## src/rtl/scc_run_ctrl_pkg.sv

```systemverilog
// Shared types and constants for the SCC run controller.
package scc_run_pkg;

  typedef enum logic [2:0] {
    S_IDLE,
    S_RESET,
    S_RUN,
    S_STEP_WAIT,
    S_STEP,
    S_DONE
  } state_t;

  localparam logic [1:0] MODE_BUDGET = 2'b00;
  localparam logic [1:0] MODE_HALT   = 2'b01;
  localparam logic [1:0] MODE_STEP   = 2'b10;

  localparam logic [1:0] ST_ABORT  = 2'b00;
  localparam logic [1:0] ST_HALT   = 2'b01;
  localparam logic [1:0] ST_BUDGET = 2'b10;
  localparam logic [1:0] ST_ERR    = 2'b11;

endpackage

```

## src/rtl/scc_run_ctrl_if.sv

```systemverilog
// Core-side link between the run controller and scc_f25_top.
interface scc_run_ctrl_if #(
  parameter int unsigned DATA_W = 32
);
  logic              core_rst;
  logic              core_clk_en;
  logic              halt_f;
  logic [1:0]        err_bits;
  logic [DATA_W-1:0] instr_v;

  modport master (
    output core_rst, core_clk_en,
    input  halt_f, err_bits, instr_v
  );

  modport slave (
    input  core_rst, core_clk_en,
    output halt_f, err_bits, instr_v
  );
endinterface

```

## src/rtl/scc_run_ctrl_trace_ring.sv

```systemverilog
// Circular trace of the most recent instruction words; reads are oldest-relative.
module scc_trace_ring #(
  parameter int unsigned DEPTH  = 8,
  parameter int unsigned DATA_W = 32
) (
  input  logic                     clk,
  input  logic                     rst,
  input  logic                     clr,
  input  logic                     we,
  input  logic [DATA_W-1:0]        wdata,
  input  logic [$clog2(DEPTH)-1:0] rd_idx,
  output logic [DATA_W-1:0]        rd_data,
  output logic [$clog2(DEPTH):0]   count
);
  localparam int unsigned PTR_W = $clog2(DEPTH);

  logic [DATA_W-1:0] mem [DEPTH];
  logic [PTR_W-1:0]  wr_ptr;
  logic [PTR_W-1:0]  rd_addr;

  always_ff @(posedge clk) begin
    if (rst || clr) begin
      wr_ptr <= '0;
      count  <= '0;
    end else if (we) begin
      wr_ptr <= wr_ptr + 1'b1;
      if (count != (PTR_W+1)'(DEPTH))
        count <= count + 1'b1;
    end
  end

  always_ff @(posedge clk) begin
    if (we)
      mem[wr_ptr] <= wdata;
  end

  // Oldest entry sits count slots behind the write pointer; wrap is implicit in PTR_W.
  always_comb begin
    rd_addr = wr_ptr - count[PTR_W-1:0] + rd_idx;
    rd_data = ({1'b0, rd_idx} < count) ? mem[rd_addr] : '0;
  end

endmodule

```

## src/rtl/scc_run_ctrl.sv

```systemverilog
// Run controller for the SCC core: reset sequencing, budget/halt/single-step runs,
// termination status and an instruction trace.
module scc_run_ctrl
  import scc_run_pkg::*;
#(
  parameter int unsigned RST_CYCLES  = 3,
  parameter int unsigned MAX_CYCLES  = 750,
  parameter int unsigned CNT_W       = 16,
  parameter int unsigned TRACE_DEPTH = 8,
  parameter int unsigned DATA_W      = 32
) (
  input  logic                           clk,
  input  logic                           rst,
  input  logic                           start,
  input  logic [1:0]                     mode,
  input  logic                           step,
  input  logic                           abort,
  scc_run_ctrl_if.master                 core,
  output logic                           busy,
  output logic                           done,
  output logic [1:0]                     status,
  output logic [1:0]                     err_latched,
  output logic [CNT_W-1:0]               cycle_count,
  input  logic [$clog2(TRACE_DEPTH)-1:0] trace_rd_idx,
  output logic [DATA_W-1:0]              trace_rd_data,
  output logic [$clog2(TRACE_DEPTH):0]   trace_count
);
  localparam int unsigned RC_W = $clog2(RST_CYCLES + 1);

  state_t          state, state_n;
  logic [1:0]      mode_q;
  logic [RC_W-1:0] rcnt;
  logic            take_start;
  logic            adv;
  logic            term;
  logic [1:0]      term_st;
  logic            ev;
  logic [1:0]      ev_st;

  // Core-event termination shared by RUN, STEP and STEP_WAIT.
  always_comb begin
    ev    = 1'b1;
    ev_st = ST_ABORT;
    if (core.err_bits != '0)  ev_st = ST_ERR;
    else if (core.halt_f)     ev_st = ST_HALT;
    else if (abort)           ev_st = ST_ABORT;
    else                      ev    = 1'b0;
  end

  always_comb begin
    state_n    = state;
    take_start = 1'b0;
    adv        = 1'b0;
    term       = 1'b0;
    term_st    = ST_ABORT;
    case (state)
      S_IDLE, S_DONE: begin
        if (start) begin
          state_n    = S_RESET;
          take_start = 1'b1;
        end
      end
      S_RESET: begin
        if (abort)
          term = 1'b1;
        else if (rcnt == RC_W'(RST_CYCLES - 1))
          state_n = (mode_q == MODE_STEP) ? S_STEP_WAIT : S_RUN;
      end
      S_RUN, S_STEP: begin
        adv = 1'b1;
        if (ev) begin
          term    = 1'b1;
          term_st = ev_st;
        end else if (cycle_count == CNT_W'(MAX_CYCLES - 1)) begin
          term    = 1'b1;
          term_st = ST_BUDGET;
        end else if (state == S_STEP) begin
          state_n = S_STEP_WAIT;
        end
      end
      S_STEP_WAIT: begin
        if (ev) begin
          term    = 1'b1;
          term_st = ev_st;
        end else if (step) begin
          state_n = S_STEP;
        end
      end
      default: state_n = S_IDLE;
    endcase
    if (term)
      state_n = S_DONE;
  end

  // Outputs are registered from the next state so they line up with the state they describe.
  always_ff @(posedge clk) begin
    if (rst) begin
      state            <= S_IDLE;
      mode_q           <= MODE_BUDGET;
      rcnt             <= '0;
      cycle_count      <= '0;
      status           <= ST_ABORT;
      err_latched      <= '0;
      done             <= 1'b0;
      busy             <= 1'b0;
      core.core_rst    <= 1'b1;
      core.core_clk_en <= 1'b0;
    end else begin
      state            <= state_n;
      done             <= (state_n == S_DONE) && (state != S_DONE);
      busy             <= state_n inside {S_RESET, S_RUN, S_STEP_WAIT, S_STEP};
      core.core_rst    <= state_n inside {S_IDLE, S_RESET};
      core.core_clk_en <= state_n inside {S_RESET, S_RUN, S_STEP};

      if (state == S_RESET) rcnt <= rcnt + 1'b1;
      else                  rcnt <= '0;

      if (take_start) begin
        mode_q      <= (mode == MODE_STEP) ? MODE_STEP :
                       (mode == MODE_HALT) ? MODE_HALT : MODE_BUDGET;
        cycle_count <= '0;
        status      <= ST_ABORT;
        err_latched <= '0;
      end else if (adv) begin
        cycle_count <= cycle_count + 1'b1;
      end

      if (term) begin
        status      <= term_st;
        err_latched <= (term_st == ST_ERR) ? core.err_bits : 2'b00;
      end
    end
  end

  scc_trace_ring #(
    .DEPTH  (TRACE_DEPTH),
    .DATA_W (DATA_W)
  ) u_trace (
    .clk     (clk),
    .rst     (rst),
    .clr     (take_start),
    .we      (adv),
    .wdata   (core.instr_v),
    .rd_idx  (trace_rd_idx),
    .rd_data (trace_rd_data),
    .count   (trace_count)
  );

endmodule

```

## src/flat_wrapper.sv

```systemverilog
// flat-port wrapper written by rule: the top's interface ports become plain ports
module scc_run_ctrl_flat import scc_run_pkg::*;
#(
  parameter int unsigned RST_CYCLES  = 3,
  parameter int unsigned MAX_CYCLES  = 750,
  parameter int unsigned CNT_W       = 16,
  parameter int unsigned TRACE_DEPTH = 8,
  parameter int unsigned DATA_W      = 32
)
  (clk, rst, start, mode, step, abort, busy, done, status, err_latched, cycle_count, trace_rd_idx, trace_rd_data, trace_count, core_core_rst, core_core_clk_en, core_halt_f, core_err_bits, core_instr_v);
  scc_run_ctrl_if #(.DATA_W(DATA_W)) core_i ();
  input  logic clk;
  input  logic rst;
  input  logic start;
  input  logic [1:0] mode;
  input  logic step;
  input  logic abort;
  output logic busy;
  output logic done;
  output logic [1:0] status;
  output logic [1:0] err_latched;
  output logic [CNT_W-1:0] cycle_count;
  input  logic [$clog2(TRACE_DEPTH)-1:0] trace_rd_idx;
  output logic [DATA_W-1:0] trace_rd_data;
  output logic [$clog2(TRACE_DEPTH):0] trace_count;
  output wire logic [$bits(core_i.core_rst)-1:0] core_core_rst;
  output wire logic [$bits(core_i.core_clk_en)-1:0] core_core_clk_en;
  input wire logic [$bits(core_i.halt_f)-1:0] core_halt_f;
  input wire logic [$bits(core_i.err_bits)-1:0] core_err_bits;
  input wire logic [$bits(core_i.instr_v)-1:0] core_instr_v;
  assign core_core_rst = core_i.core_rst;
  assign core_core_clk_en = core_i.core_clk_en;
  assign core_i.halt_f = core_halt_f;
  assign core_i.err_bits = core_err_bits;
  assign core_i.instr_v = core_instr_v;
  scc_run_ctrl #(.RST_CYCLES(RST_CYCLES), .MAX_CYCLES(MAX_CYCLES), .CNT_W(CNT_W), .TRACE_DEPTH(TRACE_DEPTH), .DATA_W(DATA_W)) u_core (.clk(clk), .rst(rst), .start(start), .mode(mode), .step(step), .abort(abort), .core(core_i), .busy(busy), .done(done), .status(status), .err_latched(err_latched), .cycle_count(cycle_count), .trace_rd_idx(trace_rd_idx), .trace_rd_data(trace_rd_data), .trace_count(trace_count));
endmodule
```

## config.mk

```make
export PLATFORM = asap7
export DESIGN_NAME = scc_run_ctrl_flat
export DESIGN_NICKNAME = d
export VERILOG_FILES = /design/src/rtl/scc_run_ctrl_pkg.sv /design/src/rtl/scc_run_ctrl_if.sv /design/src/rtl/scc_run_ctrl_trace_ring.sv /design/src/rtl/scc_run_ctrl.sv /design/src/flat_wrapper.sv
export SDC_FILE = /design/constraint.sdc
export NUM_CORES = 1
export LEC_CHECK = 0
export BUFFER_PORTS_ARGS = -buffer_cell BUFx3_ASAP7_75t_R
export CAP_MARGIN = 20
export CORE_AREA = 1.5 1.5 21.4 31.4
export CORNER = BC
export CTS_CLUSTER_DIAMETER = 15
export DETAILED_ROUTE_END_ITERATION = 8
export DIE_AREA = 0 0 22.9 32.9
export HOLD_SLACK_MARGIN = 15.0
export PLACE_DENSITY = 0.61
export REMOVE_ABC_BUFFERS = 1
export SLEW_MARGIN = 20
export SYNTH_ARGS = -nofsm -noshare
export SYNTH_HDL_FRONTEND = slang
export SYNTH_HIERARCHICAL = 1
export SYNTH_MINIMUM_KEEP_SIZE = 0
export SYNTH_SLANG_ARGS = --single-unit
```

## constraint.sdc

```tcl
# times in ps, capacitances in fF
create_clock -name clk -period 360 [get_ports clk]
set_input_delay 36 -clock clk [delete_from_list [all_inputs] [get_ports clk]]
set_output_delay 36 -clock clk [all_outputs]
set_load 1 [all_outputs]
```

==> results.sh <==
export IMPL_layout_filler_cells=2938
export IMPL_wire_length_of_the_first_global_routing_pass_um=8960
export IMPL_holdWs_ps=22.8
export IMPL_synth_most_common_cell="AO21x1_ASAP7_75t_R"
export IMPL_outcome="complete, but fails checks"
export IMPL_clock_latency_on_the_worst_skew_pair_ps=68
export IMPL_floorplan_io_pins=105
export IMPL_clock_sink_count=294
export IMPL_layout_cell_share_with_drive_strength_beyond_1_pct=31.1
export IMPL_remaining_drc_errors=0
export IMPL_clock_fmax_mhz=2390
export IMPL_die_width_um=22.9
export IMPL_buffer_ports_inserted=104
export IMPL_period_minus_slack_ps=419
export IMPL_final_weighted_congestion_of_routability_driven_global_placement=0.546
export IMPL_detail_route_vias_per_cell=8.14
export IMPL_ys_flop_type="DFFHQNx1_ASAP7_75t_R"
export IMPL_cts_buffers=17
export IMPL_cp_data_arrival_time_ps=383
export IMPL_routed_wire_length_per_instance_um=2.54
export IMPL_die_area_um2=753
export IMPL_cts_root_buffer_cell="BUFx8_ASAP7_75t_R"
export IMPL_critical_path_max_fanout=41
export IMPL_ys_seq_area_share_pct=35.9
export IMPL_post_synthesis_simple_gate_area_fraction_pct=35.4
export IMPL_sequentialPowerShare_pct=45.8
export IMPL_syn_instance_count=1925
export IMPL_static_leakage_power_uw=0.186
export IMPL_asyncSetResetFlopFracSynth_pct=0
export IMPL_totalPowerFinal_uw=3330
export IMPL_avgSynthCellArea_um2=0.124
export IMPL_maximum_number_of_pins_on_one_net_before_global_route_repair=227
export IMPL_tritoncts_clock_tree="built"
export IMPL_finalHoldViolations=0
export IMPL_yosysWarnings=34
export IMPL_final_skew_ps=7.42
export IMPL_violation_count_after_the_first_detailed_route_iteration=386
export IMPL_ys_ff_latch=294
export IMPL_total_gr_overflow=0
export IMPL_timing_worst_slew_pin_value_ps=198
export IMPL_ws_path_type="flip-flop to primary output"
export IMPL_initial_core_util_pct=40.5
export IMPL_h_tree_depth=1
export IMPL_dr_total_vias=18700
export IMPL_failed_checks="negative setup slack"
export IMPL_netlist_area_leader_share_pct=35.9
export IMPL_synth_top_cell_by_area="DFFHQNx1_ASAP7_75t_R"
export IMPL_flow_area_growth_from_synthesis_pct=11.8
export IMPL_r2r_worst_path_cells=9
export IMPL_synth_xor_xnor_area_share_pct=1.36
export IMPL_worst_endpoint_required_ps=324
export IMPL_timing_reg2reg_setup_slack_ps=64
export IMPL_drt_pass1_iterations=4
export IMPL_placedCellCount=2102
export IMPL_finalWorstSetupSlack_ps=-58.5
export IMPL_combinational_family_with_the_most_area_after_synthesis="simple AND/OR/NAND/NOR gates"
export IMPL_cell_internal_pwr_uw=2340
export IMPL_clock_pin_transition_on_the_worst_setup_and_hold_timing_paths_ps=14
export IMPL_ant_nets=0
export IMPL_timing_final_setup_violations=32
export IMPL_ys_top_cells_by_count="AO21x1_ASAP7_75t_R, DFFHQNx1_ASAP7_75t_R, NOR2x1_ASAP7_75t_R, OR4x1_ASAP7_75t_R, BUFx2_ASAP7_75t_R"
export IMPL_power_share_switching_pct=29.7
export IMPL_power_density_mw_per_mm2=12500
export IMPL_pre_cts_ws_ps=-6.36
export IMPL_gr_usage_all_layers_pct=8.93
export IMPL_worstSetupEndpointType="primary output"
export IMPL_synth_compound_area_share_pct=19.8
export IMPL_finalNonFillerCells=2295
export IMPL_sw_pwr_uw=987
export IMPL_std_cell_rows=110
export IMPL_ir_worst_vdd_mv=4.71
export IMPL_power_clock_fraction_pct=27.6
export IMPL_design_core_area_um2=590
export IMPL_max_slew_margin_pct=38.3
export IMPL_synth_lib_cells_used_distinct=35
export IMPL_worstHoldPathCells=4
export IMPL_count_of_inserted_antenna_diode_cells=0
export IMPL_slew_violations=0
export IMPL_clock_path_buffers=3
export IMPL_synthesis_area_um2=239
export IMPL_holdCritPathClass="primary input to flip-flop"
export IMPL_final_min_period_over_clock_period_pct=116
export IMPL_dp_hpwl_um=3490
export IMPL_chipHeight_um=32.9
export IMPL_cap_viol_max_count=0
export IMPL_grt_pass1_vias=17300
export IMPL_nNetsFinal=2112
export IMPL_synth_top_cells_by_area="DFFHQNx1_ASAP7_75t_R, OR4x1_ASAP7_75t_R, AO21x1_ASAP7_75t_R, NOR2x1_ASAP7_75t_R, BUFx2_ASAP7_75t_R"
export IMPL_rsz0062_at_grt="yes"
export IMPL_pwr_share_comb_pct=26.6
export IMPL_start_kind="flip-flop"
export IMPL_synth_adder_area_share_pct=0.281
export IMPL_finalWirelength_um=5830
-- power by group through the flow --
stage / clock, uW / combinational, uW / sequential, uW
after floorplan: 0 / 636 / 1560
after global placement: 0 / 780 / 1570
after detailed placement: 0 / 788 / 1570
after CTS: 930 / 864 / 1530
after global routing: 960 / 915 / 1530
final: 918 / 885 / 1520
-- final cells by class --
class | instances | area [um2] | area share (%)
clock buffer | 27 | 6.17 | 2.31
timing repair buffer | 326 | 29.9 | 11.2
inverter | 47 | 2.23 | 0.835
sequential | 294 | 85.7 | 32.1
clock inverter | 2 | 0.467 | 0.175
tap | 220 | 6.42 | 2.40
multi-input combinational | 1379 | 136 | 51.0
-- stage by stage --
step	util, %	area (um2)	setup TNS (ps)
after detailed placement	41.8	247	-37.6
after global routing	45.3	267	-1997
final	45.3	267	-1621
after CTS	45.1	266	-1645
after global placement	41.8	247	-39.1
after floorplan	-	224	-86961
-- registers in the layout (all words and copies together), names as in the netlist, 2 cells and up --
name and count:
u_core/err_latched 2, u_core/u_trace/wr_ptr 3, u_core/u_trace/count 4, u_core/cycle_count 16, u_core/status 2, u_core/u_trace/mem 256, u_core/rcnt 2, u_core/state 3
u_core/mode_q 2
-- cells by family after synthesis --
logic type,count (synthesis)
AOI/OAI and AO/OA,449
xor gates and xnor gates,20
and+or+nand+nor,906
buffers and inverters,252
DFF,294
adders and majority gates,4
-- per-layer routing --
metal	vias up	GRT usage, %	routed length, um
M1	7280	-	-
M2	10500	19.7	2240
M3	838	20.0	3070
M4	88	1.48	382
M5	0	1.70	137
M6	0	0	0
M7	-	0	0
-- final timing paths --
check                                        startpoint                        to
worst max-delay path            u_core/u_trace/count[1]          trace_rd_data[1]
worst max register to register          u_core/state[1]  u_core/u_trace/mem[7][2]
worst min register to register           u_core/rcnt[0]            u_core/rcnt[0]
worst min-delay path                        core_halt_f          u_core/status[0]
-- critical path: stages (launching register included) --
cell and delay (ps):
DFFHQNx1_ASAP7_75t_R 41, INVx2_ASAP7_75t_R 12, FAx1_ASAP7_75t_R 41, FAx1_ASAP7_75t_R 37
BUFx8_ASAP7_75t_R 27, INVx8_ASAP7_75t_R 10, BUFx12f_ASAP7_75t_R 16, OR3x1_ASAP7_75t_R 32
AO21x1_ASAP7_75t_R 15, OA211x2_ASAP7_75t_R 26, AOI211x1_ASAP7_75t_R 12, BUFx3_ASAP7_75t_R 16
-- layout by cell type (no fill, tap or decap), types with 4 or more instances in the layout --
cell type	instances
AND2x2_ASAP7_75t_R	143
BUFx2_ASAP7_75t_R	156
AND3x1_ASAP7_75t_R	47
BUFx6f_ASAP7_75t_R	35
OR3x1_ASAP7_75t_R	74
DFFHQNx1_ASAP7_75t_R	294
BUFx4f_ASAP7_75t_R	9
OR4x1_ASAP7_75t_R	270
BUFx16f_ASAP7_75t_R	15
NAND2x1_ASAP7_75t_R	13
OA22x2_ASAP7_75t_R	31
OA211x2_ASAP7_75t_R	35
OR5x1_ASAP7_75t_R	4
BUFx12f_ASAP7_75t_R	4
AO21x1_ASAP7_75t_R	297
OA33x2_ASAP7_75t_R	31
NOR2x1_ASAP7_75t_R	268
AOI211x1_ASAP7_75t_R	31
OA21x2_ASAP7_75t_R	7
INVx1_ASAP7_75t_R	42
OAI21x1_ASAP7_75t_R	7
AND4x1_ASAP7_75t_R	68
BUFx3_ASAP7_75t_R	127
XNOR2x2_ASAP7_75t_R	15
AO32x1_ASAP7_75t_R	4
BUFx8_ASAP7_75t_R	4
-- timing repair --
item,4_1_cts,5_1_grt
setup endpoints to repair,32,32
pin swaps,19,5
setup buffers,2,3
resized for setup,23,9
cloned,4,1
hold buffers,153,0
endpoints found under the hold margin,275,0
No activity file was read; power rests on OpenSTA's default activity.
